--- src/rtl/wash_sequencer_if.sv ---
// Front-panel request lines and driver/status outputs of the wash sequencer.
interface wash_sequencer_if;
    logic       start;
    logic       door;
    logic       faucet;
    logic       abort;
    logic [1:0] prog;   // the panel's "program" select; that name is an SV keyword
    logic       fill;
    logic       warm;
    logic       wash;
    logic       drain;
    logic       dry;
    logic       f;
    logic [2:0] S;
    logic       paused;
    logic       busy;
    logic       done;

    modport master (
        output start, door, faucet, abort, prog,
        input  fill, warm, wash, drain, dry, f, S, paused, busy, done
    );

    modport slave (
        input  start, door, faucet, abort, prog,
        output fill, warm, wash, drain, dry, f, S, paused, busy, done
    );
endinterface

--- src/rtl/wash_sequencer.sv ---
// Washing-machine phase sequencer: programme-dependent FILL/WARM/WASH/DRAIN/DRY
// walk on a divided timebase, with pause on door/faucet loss and abort-to-drain.
module wash_sequencer #(
    parameter int DIV     = 4,
    parameter int CNT_W   = 8,
    parameter int FILL_T  = 2,
    parameter int WARM_T  = 2,
    parameter int WASH_T  = 3,
    parameter int DRAIN_T = 2,
    parameter int DRY_T   = 2
) (
    input  logic            inpFreq,
    input  logic            rstN,
    wash_sequencer_if.slave bus
);
    typedef enum logic [2:0] {
        ST_IDLE  = 3'd0,
        ST_FILL  = 3'd1,
        ST_WARM  = 3'd2,
        ST_WASH  = 3'd3,
        ST_DRAIN = 3'd4,
        ST_DRY   = 3'd5,
        ST_DONE  = 3'd6
    } state_t;

    localparam int               DIV_W      = (DIV > 1) ? $clog2(DIV) : 1;
    localparam logic [DIV_W-1:0] DIV_LAST   = DIV_W'(DIV - 1);
    localparam logic [CNT_W-1:0] FILL_LAST  = CNT_W'(FILL_T)  - CNT_W'(1);
    localparam logic [CNT_W-1:0] WARM_LAST  = CNT_W'(WARM_T)  - CNT_W'(1);
    localparam logic [CNT_W-1:0] WASH_LAST  = CNT_W'(WASH_T)  - CNT_W'(1);
    localparam logic [CNT_W-1:0] DRAIN_LAST = CNT_W'(DRAIN_T) - CNT_W'(1);
    localparam logic [CNT_W-1:0] DRY_LAST   = CNT_W'(DRY_T)   - CNT_W'(1);
    localparam logic [1:0]       P_HOT      = 2'd0;
    localparam logic [1:0]       P_RINSE    = 2'd2;
    localparam logic [1:0]       P_SPIN     = 2'd3;

    state_t           r_state;
    state_t           w_next;
    state_t           w_after;
    state_t           w_first;
    logic [DIV_W-1:0] r_div;
    logic [CNT_W-1:0] r_tmr;
    logic [CNT_W-1:0] w_last_cnt;
    logic [1:0]       r_prog;
    logic             r_abrt;
    logic             w_abrt_set;
    logic [4:0]       r_drv;
    logic [4:0]       w_drv_next;
    logic             w_busy;
    logic             w_paused;
    logic             w_run;
    logic             w_tick;
    logic             w_end;
    logic             w_chg;

    assign w_busy   = r_state inside {ST_FILL, ST_WARM, ST_WASH, ST_DRAIN, ST_DRY};
    assign w_paused = w_busy & (bus.door | ((r_state == ST_FILL) & ~bus.faucet));
    assign w_run    = w_busy & ~w_paused;
    assign w_tick   = w_run & (r_div == DIV_LAST);
    assign w_end    = w_tick & (r_tmr == w_last_cnt);
    assign w_chg    = (w_next != r_state);
    assign w_first  = (bus.prog == P_SPIN) ? ST_DRAIN : ST_FILL;

    always_comb begin
        w_last_cnt = '0;
        case (r_state)
            ST_FILL:  w_last_cnt = FILL_LAST;
            ST_WARM:  w_last_cnt = WARM_LAST;
            ST_WASH:  w_last_cnt = WASH_LAST;
            ST_DRAIN: w_last_cnt = DRAIN_LAST;
            ST_DRY:   w_last_cnt = DRY_LAST;
            default:  w_last_cnt = '0;
        endcase
    end

    // Successor of the current phase for the latched programme.
    always_comb begin
        w_after = ST_DONE;
        case (r_state)
            ST_FILL:  w_after = (r_prog == P_HOT) ? ST_WARM : ST_WASH;
            ST_WARM:  w_after = ST_WASH;
            ST_WASH:  w_after = ST_DRAIN;
            ST_DRAIN: w_after = (r_abrt || (r_prog == P_RINSE)) ? ST_DONE : ST_DRY;
            default:  w_after = ST_DONE;
        endcase
    end

    always_comb begin
        w_next     = r_state;
        w_abrt_set = 1'b0;
        case (r_state)
            ST_IDLE: begin
                if (bus.start && !bus.door && bus.faucet) w_next = w_first;
            end
            ST_FILL, ST_WARM, ST_WASH: begin
                // abort wins even when paused or on the phase's last tick
                if (bus.abort) begin
                    w_next     = ST_DRAIN;
                    w_abrt_set = 1'b1;
                end else if (w_end) begin
                    w_next = w_after;
                end
            end
            ST_DRAIN, ST_DRY: begin
                if (w_end) w_next = w_after;
            end
            ST_DONE: begin
                if (!bus.start) w_next = ST_IDLE;
            end
            default: w_next = ST_IDLE;
        endcase
    end

    always_comb begin
        w_drv_next = 5'b0;
        case (w_next)
            ST_FILL:  w_drv_next[0] = 1'b1;
            ST_WARM:  w_drv_next[1] = 1'b1;
            ST_WASH:  w_drv_next[2] = 1'b1;
            ST_DRAIN: w_drv_next[3] = 1'b1;
            ST_DRY:   w_drv_next[4] = 1'b1;
            default:  w_drv_next = 5'b0;
        endcase
    end

    always_ff @(posedge inpFreq or negedge rstN) begin
        if (!rstN) begin
            r_state <= ST_IDLE;
            r_div   <= '0;
            r_tmr   <= '0;
            r_prog  <= '0;
            r_abrt  <= 1'b0;
            r_drv   <= '0;
        end else begin
            r_state <= w_next;
            r_drv   <= w_drv_next;
            if ((r_state == ST_IDLE) && w_chg) begin
                r_prog <= bus.prog;
                r_abrt <= 1'b0;
            end else if (w_abrt_set) begin
                r_abrt <= 1'b1;
            end
            if (w_chg) begin
                r_div <= '0;
                r_tmr <= '0;
            end else if (w_tick) begin
                r_div <= '0;
                r_tmr <= r_tmr + CNT_W'(1);
            end else if (w_run) begin
                r_div <= r_div + DIV_W'(1);
            end
        end
    end

    // Registered drives are masked while paused so they drop with the pause input.
    assign bus.fill   = r_drv[0] & ~w_paused;
    assign bus.warm   = r_drv[1] & ~w_paused;
    assign bus.wash   = r_drv[2] & ~w_paused;
    assign bus.drain  = r_drv[3] & ~w_paused;
    assign bus.dry    = r_drv[4] & ~w_paused;
    assign bus.f      = w_tick;
    assign bus.S      = r_state;
    assign bus.paused = w_paused;
    assign bus.busy   = w_busy;
    assign bus.done   = (r_state == ST_DONE);
endmodule

--- src/flat_wrapper.sv ---
// flat-port wrapper written by rule: the top's interface ports become plain ports
module wash_sequencer_flat 
#(
    parameter int DIV     = 4,
    parameter int CNT_W   = 8,
    parameter int FILL_T  = 2,
    parameter int WARM_T  = 2,
    parameter int WASH_T  = 3,
    parameter int DRAIN_T = 2,
    parameter int DRY_T   = 2
)
  (inpFreq, rstN, bus_start, bus_door, bus_faucet, bus_abort, bus_prog, bus_fill, bus_warm, bus_wash, bus_drain, bus_dry, bus_f, bus_S, bus_paused, bus_busy, bus_done);
  wash_sequencer_if bus_i ();
  input  logic inpFreq;
  input  logic rstN;
  input wire logic [$bits(bus_i.start)-1:0] bus_start;
  input wire logic [$bits(bus_i.door)-1:0] bus_door;
  input wire logic [$bits(bus_i.faucet)-1:0] bus_faucet;
  input wire logic [$bits(bus_i.abort)-1:0] bus_abort;
  input wire logic [$bits(bus_i.prog)-1:0] bus_prog;
  output wire logic [$bits(bus_i.fill)-1:0] bus_fill;
  output wire logic [$bits(bus_i.warm)-1:0] bus_warm;
  output wire logic [$bits(bus_i.wash)-1:0] bus_wash;
  output wire logic [$bits(bus_i.drain)-1:0] bus_drain;
  output wire logic [$bits(bus_i.dry)-1:0] bus_dry;
  output wire logic [$bits(bus_i.f)-1:0] bus_f;
  output wire logic [$bits(bus_i.S)-1:0] bus_S;
  output wire logic [$bits(bus_i.paused)-1:0] bus_paused;
  output wire logic [$bits(bus_i.busy)-1:0] bus_busy;
  output wire logic [$bits(bus_i.done)-1:0] bus_done;
  assign bus_i.start = bus_start;
  assign bus_i.door = bus_door;
  assign bus_i.faucet = bus_faucet;
  assign bus_i.abort = bus_abort;
  assign bus_i.prog = bus_prog;
  assign bus_fill = bus_i.fill;
  assign bus_warm = bus_i.warm;
  assign bus_wash = bus_i.wash;
  assign bus_drain = bus_i.drain;
  assign bus_dry = bus_i.dry;
  assign bus_f = bus_i.f;
  assign bus_S = bus_i.S;
  assign bus_paused = bus_i.paused;
  assign bus_busy = bus_i.busy;
  assign bus_done = bus_i.done;
  wash_sequencer #(.DIV(DIV), .CNT_W(CNT_W), .FILL_T(FILL_T), .WARM_T(WARM_T), .WASH_T(WASH_T), .DRAIN_T(DRAIN_T), .DRY_T(DRY_T)) u_core (.inpFreq(inpFreq), .rstN(rstN), .bus(bus_i));
endmodule
--- config.mk ---
export PLATFORM = asap7
export DESIGN_NAME = wash_sequencer_flat
export DESIGN_NICKNAME = d
export VERILOG_FILES = /design/src/rtl/wash_sequencer_if.sv /design/src/rtl/wash_sequencer.sv /design/src/flat_wrapper.sv
export SDC_FILE = /design/constraint.sdc
export NUM_CORES = 1
export LEC_CHECK = 0
export ABC_AREA = 1
export CAP_MARGIN = 25
export CORE_MARGIN = 2.5
export CORE_UTILIZATION = 55
export CORNER = TC
export CTS_CLUSTER_DIAMETER = 50
export DETAILED_ROUTE_END_ITERATION = 16
export DONT_BUFFER_PORTS = 1
export PLACE_DENSITY_LB_ADDON = 0.1
export SYNTH_ARGS = -nofsm -noshare
export SYNTH_HDL_FRONTEND = slang
export SYNTH_SLANG_ARGS = --single-unit
--- constraint.sdc ---
# times in ps, capacitances in fF
create_clock -name inpFreq -period 420 [get_ports inpFreq]
set_input_delay 42 -clock inpFreq [delete_from_list [all_inputs] [get_ports inpFreq]]
set_output_delay 42 -clock inpFreq [all_outputs]
set_load 5 [all_outputs]
# Word-level counts from Yosys, hierarchy flattened
# Cells that the tools add are included.
# Widths: inputs -> output; s select.
dict set report word_totals {
  reg_bits 21
  inputBits 8
  out_inout_bits 12
  wordCells 75
}
dict set report op_classes {
  n_addsub 2
  n_eq_ne 16
  muxes 24
  bitwise 13
  n_reduce_logical 14
}
# operator count
set ops {}
lappend ops {{$pmux 3 s4} 2}
lappend ops {{$mux 8} 2}
lappend ops {{$eq 3x3->1 const B} 5}
lappend ops {{$mux 3} 5}
lappend ops {{$eq 3x2->1 const B} 4}
lappend ops {{$and 1x1->1} 10}
lappend ops {{$mux 1} 10}
lappend ops {{$add 8x1->8 const B} 1}
lappend ops {{$eq 8x2->1} 1}
lappend ops {{$mux 2} 4}
lappend ops {{$eq 2x2->1 const B} 3}
lappend ops {{$eq 3x1->1 const B} 2}
lappend ops {{$reduce_bool 5->1} 1}
lappend ops {{$pmux 2 s2} 1}
lappend ops {{$reduce_bool 2->1} 2}
lappend ops {{$reduce_or 4->1} 1}
lappend ops {{$logic_and 1x1->1} 3}
lappend ops {{$logic_not 3->1} 1}
lappend ops {{$ne 3x3->1} 1}
lappend ops {{$reduce_bool 3->1} 1}
lappend ops {{$reduce_or 3->1} 1}
lappend ops {{$add 2x1->2 const B} 1}
lappend ops {{$logic_not 2->1} 1}
lappend ops {{$not 1->1} 2}
lappend ops {{other kinds (4)} 4}

# Depth between registers and ports, before layout
# Gate-level depths: netlist of the first run.
dict set report depth {
  word_depth 14
  mapped_depth 12
  depth_no_buf 12
}

# Worst setup path after synthesis of the first run
# Ideal clock, no wire load.
dict set report synth_timing {
  kind {register to register}
  start {reg u_core.r_state[2], in the netlist u_core.bus.S[2]}
  end {reg u_core.r_div[0]}
  setup_ps 24.1
  arrival_ps 361.5
  required_time_ps 395.9
  setup_slack_ps 34.4
  stages_incl_launch_ff 11
  path_buffers 1
  period_less_slack_ps 385.6
  cell_sequence {DFFASRHQNx1 -> INVx4 -> OAI21x1 -> OAI21x1 -> NOR2x2 -> NAND2x2 -> OA21x2 -> OAI21x1 -> AOI21x1 -> BUFx12f -> NOR3x2}
}
dict set report synth_between {
  elab_cells_between_ends 30
  cone_classes {8 x eq/ne; 9 x mux; 7 x bitwise; 6 x reduce/logical}
}
# item line
set synth_rtl {}
lappend synth_rtl {{start, declared} wash_sequencer.sv:37} ;# state_t r_state;
lappend synth_rtl {{start signal, assigned} wash_sequencer.sv:135} ;# r_state <= w_next;
lappend synth_rtl {{$eq 3x1->1, or another cell as far along} wash_sequencer.sv:56} ;# assign w_busy = r_state inside {ST_FILL, ST_WARM, ST_WASH, ST_DRAIN, ST_DRY};
lappend synth_rtl {{$reduce_bool 5->1 (*)} wash_sequencer.sv:56}
lappend synth_rtl {{net bus_busy} flat_wrapper.sv:29} ;# output wire logic [$bits(bus_i.busy)-1:0] bus_busy;
lappend synth_rtl {{$and 1x1->1} wash_sequencer.sv:57} ;# assign w_paused = w_busy & (bus.door | ((r_state == ST_FILL) & ~bus.faucet));
lappend synth_rtl {{$not 1->1} wash_sequencer.sv:58} ;# assign w_run = w_busy & ~w_paused;
lappend synth_rtl {{$and 1x1->1 (*)} wash_sequencer.sv:58}
lappend synth_rtl {{$and 1x1->1 (*)} wash_sequencer.sv:59} ;# assign w_tick = w_run & (r_div == DIV_LAST);
lappend synth_rtl {{net bus_f} flat_wrapper.sv:26} ;# output wire logic [$bits(bus_i.f)-1:0] bus_f;
lappend synth_rtl {{$and 1x1->1} wash_sequencer.sv:60} ;# assign w_end = w_tick & (r_tmr == w_last_cnt);
lappend synth_rtl {{$mux 3} {wash_sequencer.sv:100, wash_sequencer.sv:105}}
lappend synth_rtl {{$mux 3} wash_sequencer.sv:97} ;# if (bus.abort) begin
lappend synth_rtl {{$pmux 3 s4} wash_sequencer.sv:91} ;# case (r_state)
lappend synth_rtl {{$ne 3x3->1} wash_sequencer.sv:61} ;# assign w_chg = (w_next != r_state);
lappend synth_rtl {{$reduce_bool 3->1 (no line) or $mux 2 (tied branches)} -}
lappend synth_rtl {{end signal, assigned} wash_sequencer.sv:150} ;# r_div <= r_div + DIV_W'(1);
lappend synth_rtl {{end, declared} wash_sequencer.sv:41} ;# logic [DIV_W-1:0] r_div;
# The timed path passes the listed nets; every way through them passes the cells marked *.
# A chain may end at the register's enable or synchronous reset.

# Worst setup path in the final report of the first run
dict set report layout_timing {
  start {reg u_core.r_state[1], in the netlist u_core.bus.S[1]}
  end {reg u_core.r_div[0]}
}
dict set report layout_between {
  elab_chain_len 13
  elab_cells_between_ends 30
  cone_classes {8 x eq/ne; 9 x mux; 7 x bitwise; 6 x reduce/logical}
}
# item line
set layout_rtl {}
lappend layout_rtl {{$eq 3x1->1} -}
lappend layout_rtl {{$and 1x1->1} wash_sequencer.sv:57}
lappend layout_rtl {{$or 1x1->1} wash_sequencer.sv:57}
lappend layout_rtl {{$and 1x1->1} wash_sequencer.sv:57}
lappend layout_rtl {{$not 1->1} wash_sequencer.sv:58}
lappend layout_rtl {{$and 1x1->1} wash_sequencer.sv:58}
lappend layout_rtl {{$and 1x1->1} wash_sequencer.sv:59}
lappend layout_rtl {{$and 1x1->1} wash_sequencer.sv:60}
lappend layout_rtl {{$mux 3} {wash_sequencer.sv:100, wash_sequencer.sv:105}}
lappend layout_rtl {{$mux 3} wash_sequencer.sv:97}
lappend layout_rtl {{$pmux 3 s4} wash_sequencer.sv:91}
lappend layout_rtl {{$ne 3x3->1} wash_sequencer.sv:61}
lappend layout_rtl {{$reduce_bool 3->1 (no line) or $mux 2 (tied branches)} -}
# Parallel ways exist; a longest one is shown, timed or not.

==> flow_summary.yaml, run 1 <==
outcome:
  outcome: "completed"
route:
  routed_wl_microns: 368
  vias: 1317
  wire_per_inst_microns: 1.64
  dr.pass1.iters: 3
  drtAntennaViolNets: 0
  route.detailed.drc: 0
  via_per_inst: 5.85
  dr.first_iter.drc_count: 16
floorplan:
  die_w_microns: 11.4
  dieArea_sq_um: 129
  initial_core_util_pct: 59.6
  fp.coreArea_sq_um: 37.5
  io_pins: 20
  die_h_microns: 11.4
  num_rows: 22
placed_design:
  portBuffers: 0
  hpwl_microns: 311
  place.gp.congestion: 0.503
worst_setup_path:
  worstSetupPathType: "reg2reg"
  crit_chain: "NOR2x1 > NAND2x1 > NAND2x1 > XOR2x2 > INVx2 > NAND2x1 > NOR2x1 > OAI21x1 > AOI21x1 > BUFx6f > NOR3x2"
  cp_slowest_cell: "DFFASRHQNx1"
  required_ps: 450
  critical_path.endpoint_type: "flip-flop"
  critPathMaxFanout: 10
  crit_arrival_ps: 420
  crit_buf_inv: 2
  critPathTopFamily: "simple AND/OR/NAND/NOR gates"
  crit_path_start_kind: "flip-flop"
  critPathMaxStageDelay_ps: 100
  crit_top_cell: "NAND2x1"
grt:
  m2_usage_pct: 7.77
  busiest_layer: "M2"
  grt_pass1_vias: 1319
  gr-usage-m3_pct: 7.69
  grt_use_total_pct: 3.75
  grt_overflow: 0
  grt_pass1_wl_microns: 621
  grt_max_degree: 22
  m4_usage_pct: 1.27
final_layout:
  finalNetCount: 190
  nFillCells: 208
  antenna-diode-count: 0
  final_cell_mix: "21 x DFFASRHQNx1, 21 x TIEHIx1, 19 x INVx1, 19 x NOR2x1, 14 x NAND2x1"
  drive_gt1_share_pct: 28.7
  synthToLayoutAreaGrowth_pct: 12.8
cts:
  clk_latency_ps: 47
  cts_setup_buffers: 0
  ctsResizeCount: 0
  cts_buffers: 3
  cts_max_path_buffers: 2
  hold_buffers: 4
  cts.sinks: 21
  clockRootBuffer: "BUFx2"
  h-tree-depth: 1
  cts_tree: "built"
  path_clk_slew_ps: 35
sta:
  finalSetupViolCount: 0
  timing.setup.tns_ps: 0
  rsz0062_at_grt: "false"
  fmax_ghz: 2.56
  drv_slew: 0
  max_slew_margin_pct: 72.0
  worstMarginPinSlew_ps: 89.5
  fin_skew_ps: 4.24
  hold_viol_final: 0
  fin_crit_ps: 390
  hold_slack_ps: 5.98
  min_period_over_period_pct: 92.9
yosys:
  synthFlopType: "DFFASRHQNx1"
  syn_area_per_cell_sq_um: 0.150
  yosysWarnings: 1
  ys_ff_latch: 21
  synth_area_leaders: "DFFASRHQNx1 36%, NOR3x2 13%, NOR2x1 7.4%, NAND2x1 5.5%, OAI21x1 5.2%"
  postSynthCellCount: 149
  synth_cell_types: 28
  async_reset_ff_share_pct: 100
  ys_seq_area_share_pct: 35.6
  yosysTopAreaCell: "DFFASRHQNx1"
  synth_area_sq_um: 22.4
  synth_top_area_share_pct: 35.6
power:
  ir_drop_mv: 3.64
  power_mw: 0.259
  powerDensity_nw_per_um2: 10300
  p_leak_nw: 17.7
min_path:
  hold_path_class: "in2reg"
run:
  drv_cap: 0
kinds of logic after synthesis:
family	count (synthesis)	share of synthesized area, %
other	1	0.196
AOI/OAI and AO/OA	26	12.5
buffers and inverters	26	7.76
DFF	21	35.6
and+or+nand+nor	67	38.2
xor gates and xnor gates	8	5.74
cell usage after synthesis, types with 2 or more instances:
cell type     n
AOI21x1       4
AND3x1        8
XOR2x2        5
INVx1        19
OAI21x1      10
OR2x2         2
AND2x2        4
XNOR2x2       3
OA21x2        3
NAND2x2       3
NAND2x1      14
DFFASRHQNx1  21
NOR2x1       19
INVx2         2
NOR3x1        3
AO21x1        8
NOR3x2       10
worst paths after layout:
kind	startpoint	end	slack, ps	depth (start not counted)
min reg2reg	u_core.r_abrt	u_core.r_abrt	56	1
min in group asynchronous	rstN	u_core.r_tmr[5]	15	2
min	bus_prog[1]	u_core.r_prog[1]	6	2
max	u_core.bus.S[1]	u_core.r_div[0]	30	11
max reg2reg	u_core.bus.S[1]	u_core.r_div[0]	30	11
max in group asynchronous	rstN	u_core.bus.S[1]	379	2
flip-flops by register name, indices dropped and copies added, names as in the netlist:
signal,cells
u_core.r_div,2
u_core.r_abrt,1
u_core.r_tmr,8
u_core.r_drv,5
u_core.bus.S,3
u_core.r_prog,2
power breakdown:
part / leakage, nW / internal, mW / switching, mW
logic: 14.2 / 0.0561 / 0.104
clock network: 0.273 / 0.00975 / 0.0179
registers: 3.18 / 0.0597 / 0.0112
cell type report:
class | instances | area (sq um) | area share (%)
timing repair buffer | 12 | 1.11 | 4.40
tie | 21 | 0.919 | 3.64
inverter | 22 | 1.04 | 4.11
tap | 44 | 1.28 | 5.09
clock buffer | 4 | 0.292 | 1.16
sequential | 21 | 7.96 | 31.6
multi-input combinational | 101 | 12.6 | 50.0
routing by layer:
metal	vias to the layer above	part of all wire (%)	wire, microns
M1	504	-	-
M3	58	50	185
M7	-	0	0
M2	739	36	133
M5	0	6.0	22
M6	0	0	0
M4	16	7.3	27
stage by stage:
| step | worst slack, ps | std cells | util (%) | area [sq um] |
|---|---|---|---|---|
| after CTS | 30.8 | 225 | 67.2 | 25.2 |
| after floorplan | 34.4 | 169 | - | 23.2 |
| final | 29.7 | 225 | 67.2 | 25.2 |
| after global routing | 16.5 | 225 | 67.2 | 25.2 |
| after detailed placement | 31.3 | 217 | 65.6 | 24.6 |
| after global placement | 41.3 | 217 | 65.6 | 24.6 |
Note: power is estimated with default switching activity, not from simulation.
==> run 2, diff against run 1 <==
CTS_BUF_LIST = BUFx4_ASAP7_75t_R BUFx8_ASAP7_75t_R   (was unset)
RECOVER_POWER = 50   (was unset)
==> run 2 against run 1 <==
Effect of this change:
- sequential power about the same
- critical path depth unchanged
- final cell count unchanged
- non-clock buffer count unchanged
- via count down 0.30%
- final area up 0.35%
- critical endpoint unchanged
- global-route usage about the same
- sequential cell count unchanged
- worst setup slack better by 3.9 ps
- wire length up 0.27%
- count of clock-buffer cells in the layout unchanged
- maximum frequency up 1.0%
==> flow_summary.yaml, run 2 (synthesis results as in run 1) <==
route:
  dr.pass1.iters: 2
  via_per_inst: 5.84
  routed_wl_microns: 369
  vias: 1313
  wire_per_inst_microns: 1.64
  route.detailed.drc: 0
  drtAntennaViolNets: 0
  dr.first_iter.drc_count: 13
placed_design:
  portBuffers: 0
  place.gp.congestion: 0.503
  pre_cts_slack_ps: 31.3
  placed_cell_area_sq_um: 24.6
  hpwl_microns: 311
  dp.cells: 217
cts:
  cts_setup_buffers: 0
  cts_max_path_buffers: 2
  h-tree-depth: 1
  cts_buffers: 3
  cts.sinks: 21
  clk_latency_ps: 52
  path_clk_slew_ps: 23
  clockRootBuffer: "BUFx4"
  cts_tree: "built"
worst_setup_path:
  critPathMaxFanout: 10
  worstSetupPathType: "reg2reg"
  cp_slowest_cell: "DFFASRHQNx1"
  crit_chain: "NOR2x1 > NAND2x1 > NAND2x1 > XOR2x2 > INVx2 > NAND2x1 > NOR2x1 > OAI21x1 > AOI21x1 > BUFx6f > NOR3x2"
  crit_arrival_ps: 422
  crit_path_start_kind: "flip-flop"
  required_ps: 455
  critical_path.endpoint_type: "flip-flop"
  critPathMaxStageDelay_ps: 96
  crit_top_cell: "NAND2x1"
sta:
  rsz0062_at_grt: "false"
  fmax_ghz: 2.59
  timing.setup.tns_ps: 0
  min_period_over_period_pct: 92.0
  fin_skew_ps: 2.55
  max_slew_margin_pct: 71.9
  hold_viol_final: 0
  layout_setup_ws_ps: 33.6
  finalSetupViolCount: 0
  fin_crit_ps: 386
  worstMarginPinSlew_ps: 90.1
  hold_slack_ps: 4.02
  drv_slew: 0
floorplan:
  io_pins: 20
  dieArea_sq_um: 129
  num_rows: 22
  fp.coreArea_sq_um: 37.5
  die_w_microns: 11.4
  die_h_microns: 11.4
  initial_core_util_pct: 59.6
power:
  p_int_mw: 0.133
  p_comb_share_pct: 60.1
  power_switching_mw: 0.133
  powerDensity_nw_per_um2: 10500
  p_leak_nw: 17.7
  ir_drop_mv: 3.79
  power_mw: 0.266
  p_sw_share_pct: 50.1
  clock_power_share_pct: 13.2
  sequentialPowerShare_pct: 26.7
final_layout:
  largest-register: "u_core.r_tmr"
  synthToLayoutAreaGrowth_pct: 13.2
  finalNetCount: 190
  largest_reg_flops: 8
  finalNonFillerCells: 225
  antenna-diode-count: 0
  utilization_pct: 67.4
  seq_area_sq_um: 7.96
  drive_gt1_share_pct: 28.7
  nFillCells: 211
  final_cell_mix: "21 x DFFASRHQNx1, 21 x TIEHIx1, 19 x INVx1, 19 x NOR2x1, 14 x NAND2x1"
  design_area_sq_um: 25.3
  multi_input_area_sq_um: 12.6
grt:
  grt_pass1_vias: 1318
  grt_overflow: 0
  busiest_layer: "M2"
  grt_pass1_wl_microns: 620
  m2_usage_pct: 7.77
  grt_max_degree: 22
  m4_usage_pct: 1.27
  grt_use_total_pct: 3.75
  gr-usage-m3_pct: 7.67
run:
  drv_cap: 0
outcome:
  outcome: "completed"
min_path:
  hold_path_class: "in2reg"
[run 2: cell count changes in the layout (fill, tap and decap cells not counted)]
cell and delta:
BUFx3 -2, BUFx2 -2, BUFx4 +4
[run 2: area by class of cell]
class	instances	area share (%)
inverter	22	4.09
timing repair buffer	12	4.27
multi-input combinational	101	49.9
tie	21	3.63
sequential	21	31.5
clock buffer	4	1.61
tap	44	5.07
[run 2: routing by layer]
metal	wire length [microns]	vias to the layer above
M3	185	54
M1	-	504
M2	133	739
M6	0	0
M5	22	0
M4	28	16
M7	0	-
[run 2: critical path, delay by kind of cell, from the launching register on]
| kind | cells | cell delay [ps] |
|---|---|---|
| flip-flops | 1 | 96 |
| buffers and inverters | 2 | 45 |
| XOR/XNOR | 1 | 40 |
| AND/OR/NAND/NOR | 6 | 140 |
| AO/OA/AOI/OAI | 2 | 40 |
[run 2: final timing paths]
path,startpoint,end,slack [ps],cells after the start
min reg2reg,u_core.r_abrt,u_core.r_abrt,57,1
max reg2reg,u_core.bus.S[1],u_core.r_div[0],34,11
max in group asynchronous,rstN,u_core.bus.S[1],383,2
min in group asynchronous,rstN,u_core.r_tmr[7],14,2
max,u_core.bus.S[1],u_core.r_div[0],34,11
min,bus_prog[1],u_core.r_prog[1],4,2
[run 2: timing repair]
item                      CTS  global route
gates resized for setup     0             0
hold buffers                4             0
hold endpoints to repair   23             0
[run 2: power by group through the flow]
stage / Clock, mW / Combinational (mW) / Sequential (mW)
5_1_grt: 0.0372 / 0.168 / 0.0723
2_1_floorplan: 0 / 0.149 / 0.0707
3_5_place_dp: 0 / 0.160 / 0.0725
4_1_cts: 0.0356 / 0.162 / 0.0712
3_3_place_gp: 0 / 0.158 / 0.0723
6_report: 0.0351 / 0.160 / 0.0711
==> run 3, diff against run 2 <==
BUFFER_PORTS_ARGS = -buffer_cell BUFx3_ASAP7_75t_R   (was unset)
DONT_BUFFER_PORTS = unset   (was 1)
HOLD_SLACK_MARGIN = 15.0   (was unset)
==> run 3 against run 2 <==
Effect of this change:
- total power grew 2.6%
- wire length rose by 3.0%
- worst setup slack worse by 7.1 ps
- clock power down 2%
- final area is 4.6% higher
- first-iteration DRC count grew 69%
- sequential power shrank 2%
- non-clock buffer count grew 14
- via count up 2.6%
- critical endpoint is now u_core.r_div[1]
==> flow_summary.yaml, run 3 (synthesis results as in run 1) <==
outcome:
  outcome: "completed"
placed_design:
  portBuffers: 19
  hpwl_microns: 317
  dp.cells: 231
  placed_cell_area_sq_um: 25.9
  place.gp.congestion: 0.504
floorplan:
  initial_core_util_pct: 59.6
  io_pins: 20
  dieArea_sq_um: 129
  die_w_microns: 11.4
  num_rows: 22
  fp.coreArea_sq_um: 37.5
  die_h_microns: 11.4
grt:
  grt_overflow: 0
  m4_usage_pct: 1.27
  gr-usage-m3_pct: 7.84
  m2_usage_pct: 7.66
  grt_pass1_vias: 1334
  grt_pass1_wl_microns: 612
  grt_use_total_pct: 3.77
  busiest_layer: "M3"
  grt_max_degree: 22
sta:
  drv_slew: 0
  fin_skew_ps: 3.03
  timing.setup.tns_ps: 0
  rsz0062_at_grt: "false"
  max_slew_margin_pct: 72.2
  fmax_ghz: 2.54
  finalSetupViolCount: 0
  min_period_over_period_pct: 93.7
  hold_viol_final: 0
  fin_crit_ps: 393
  worstMarginPinSlew_ps: 89.1
route:
  vias: 1347
  route.detailed.drc: 0
  dr.first_iter.drc_count: 22
  drtAntennaViolNets: 0
  dr.pass1.iters: 2
  routed_wl_microns: 380
  via_per_inst: 5.64
  wire_per_inst_microns: 1.59
cts:
  cts_setup_buffers: 0
  h-tree-depth: 1
  path_clk_slew_ps: 26
  hold_buffers: 4
  ctsResizeCount: 0
  cts_max_path_buffers: 2
  clockRootBuffer: "BUFx4"
  clk_latency_ps: 54
  cts_buffers: 3
  cts_tree: "built"
  cts.sinks: 21
min_path:
  hold_path_class: "in2reg"
  hold_depth: 3
power:
  powerDensity_nw_per_um2: 10300
  ir_drop_mv: 3.91
  p_leak_nw: 19.4
final_layout:
  nFillCells: 218
  utilization_pct: 70.5
  finalNetCount: 204
  largest-register: "u_core.r_tmr"
  seq_area_sq_um: 7.96
  synthToLayoutAreaGrowth_pct: 18.3
  final_cell_mix: "21 x DFFASRHQNx1, 21 x TIEHIx1, 20 x INVx1, 19 x NOR2x1, 17 x BUFx3"
  drive_gt1_share_pct: 33.3
  multi_input_area_sq_um: 12.6
  antenna-diode-count: 0
  largest_reg_flops: 8
  finalNonFillerCells: 239
  design_area_sq_um: 26.4
worst_setup_path:
  required_ps: 457
  crit_arrival_ps: 430
  critPathMaxFanout: 10
  reg2reg_depth: 11
  critical_path.endpoint_type: "flip-flop"
  crit_path_start_kind: "flip-flop"
  worstSetupPathType: "reg2reg"
run:
  drv_cap: 0
[run 3: cell count changes in the layout (fill, tap and decap cells not counted), sizes merged]
cell,delta
INV,+1
BUF,+13
[run 3: cell type report]
type                       instances  area share [%]
clock buffer                       3            1.16
clock inverter                     1           0.331
inverter                          22            3.75
multi-input combinational        101            47.7
sequential                        21            30.1
tap                               44            4.85
tie                               21            3.47
timing repair buffer              26            8.65
[run 3: path summary, 6_finish.rpt]
check	slack, ps	from	endpoint
max in group asynchronous	370	rstN	u_core.bus.S[1]
min in group asynchronous	26	rstN	u_core.r_tmr[5]
setup reg to reg	27	u_core.bus.S[1]	u_core.r_div[1]
hold / removal	19	bus_prog[1]	u_core.r_prog[1]
setup / recovery	27	u_core.bus.S[1]	u_core.r_div[1]
hold reg to reg	55	u_core.r_abrt	u_core.r_abrt
[run 3: metal layers]
| layer | wire length, microns | vias to the layer above |
|---|---|---|
| M1 | - | 534 |
| M2 | 141 | 748 |
| M3 | 197 | 49 |
| M4 | 20 | 16 |
| M5 | 20 | 0 |
| M6 | 0 | 0 |
| M7 | 0 | - |
[run 3: worst max-delay path, cell delays in order, from the launching register on]
cell and delay, ps:
DFFASRHQNx1 96, NOR2x1 37, NAND2x1 38, NAND2x1 16
XOR2x2 41, INVx2 13, NAND2x1 19, NOR2x1 18
OAI21x1 25, AOI21x1 15, BUFx6f 35, NOR3x2 17
[run 3: per-stage QoR]
| step | hold slack (ps) | power [mW] | setup slack, ps |
|---|---|---|---|
| after global routing | 18.3 | 0.283 | 12.6 |
| after floorplan | 20.8 | 0.220 | 34.4 |
| after CTS | 19.0 | 0.277 | 28.8 |
| after detailed placement | 49.1 | 0.242 | 27.1 |
| after global placement | 48.6 | 0.241 | 31.7 |
| final | 18.9 | 0.273 | 26.5 |
[run 3: where the power goes]
| part | leakage [nW] | internal (mW) | total [mW] | switching, mW |
|---|---|---|---|---|
| registers | 3.18 | 0.0599 | 0.0699 | 0.0100 |
| logic | 15.8 | 0.0620 | 0.169 | 0.107 |
| clock network | 0.460 | 0.0142 | 0.0345 | 0.0203 |
| total | 19.4 | 0.136 | 0.273 | 0.137 |
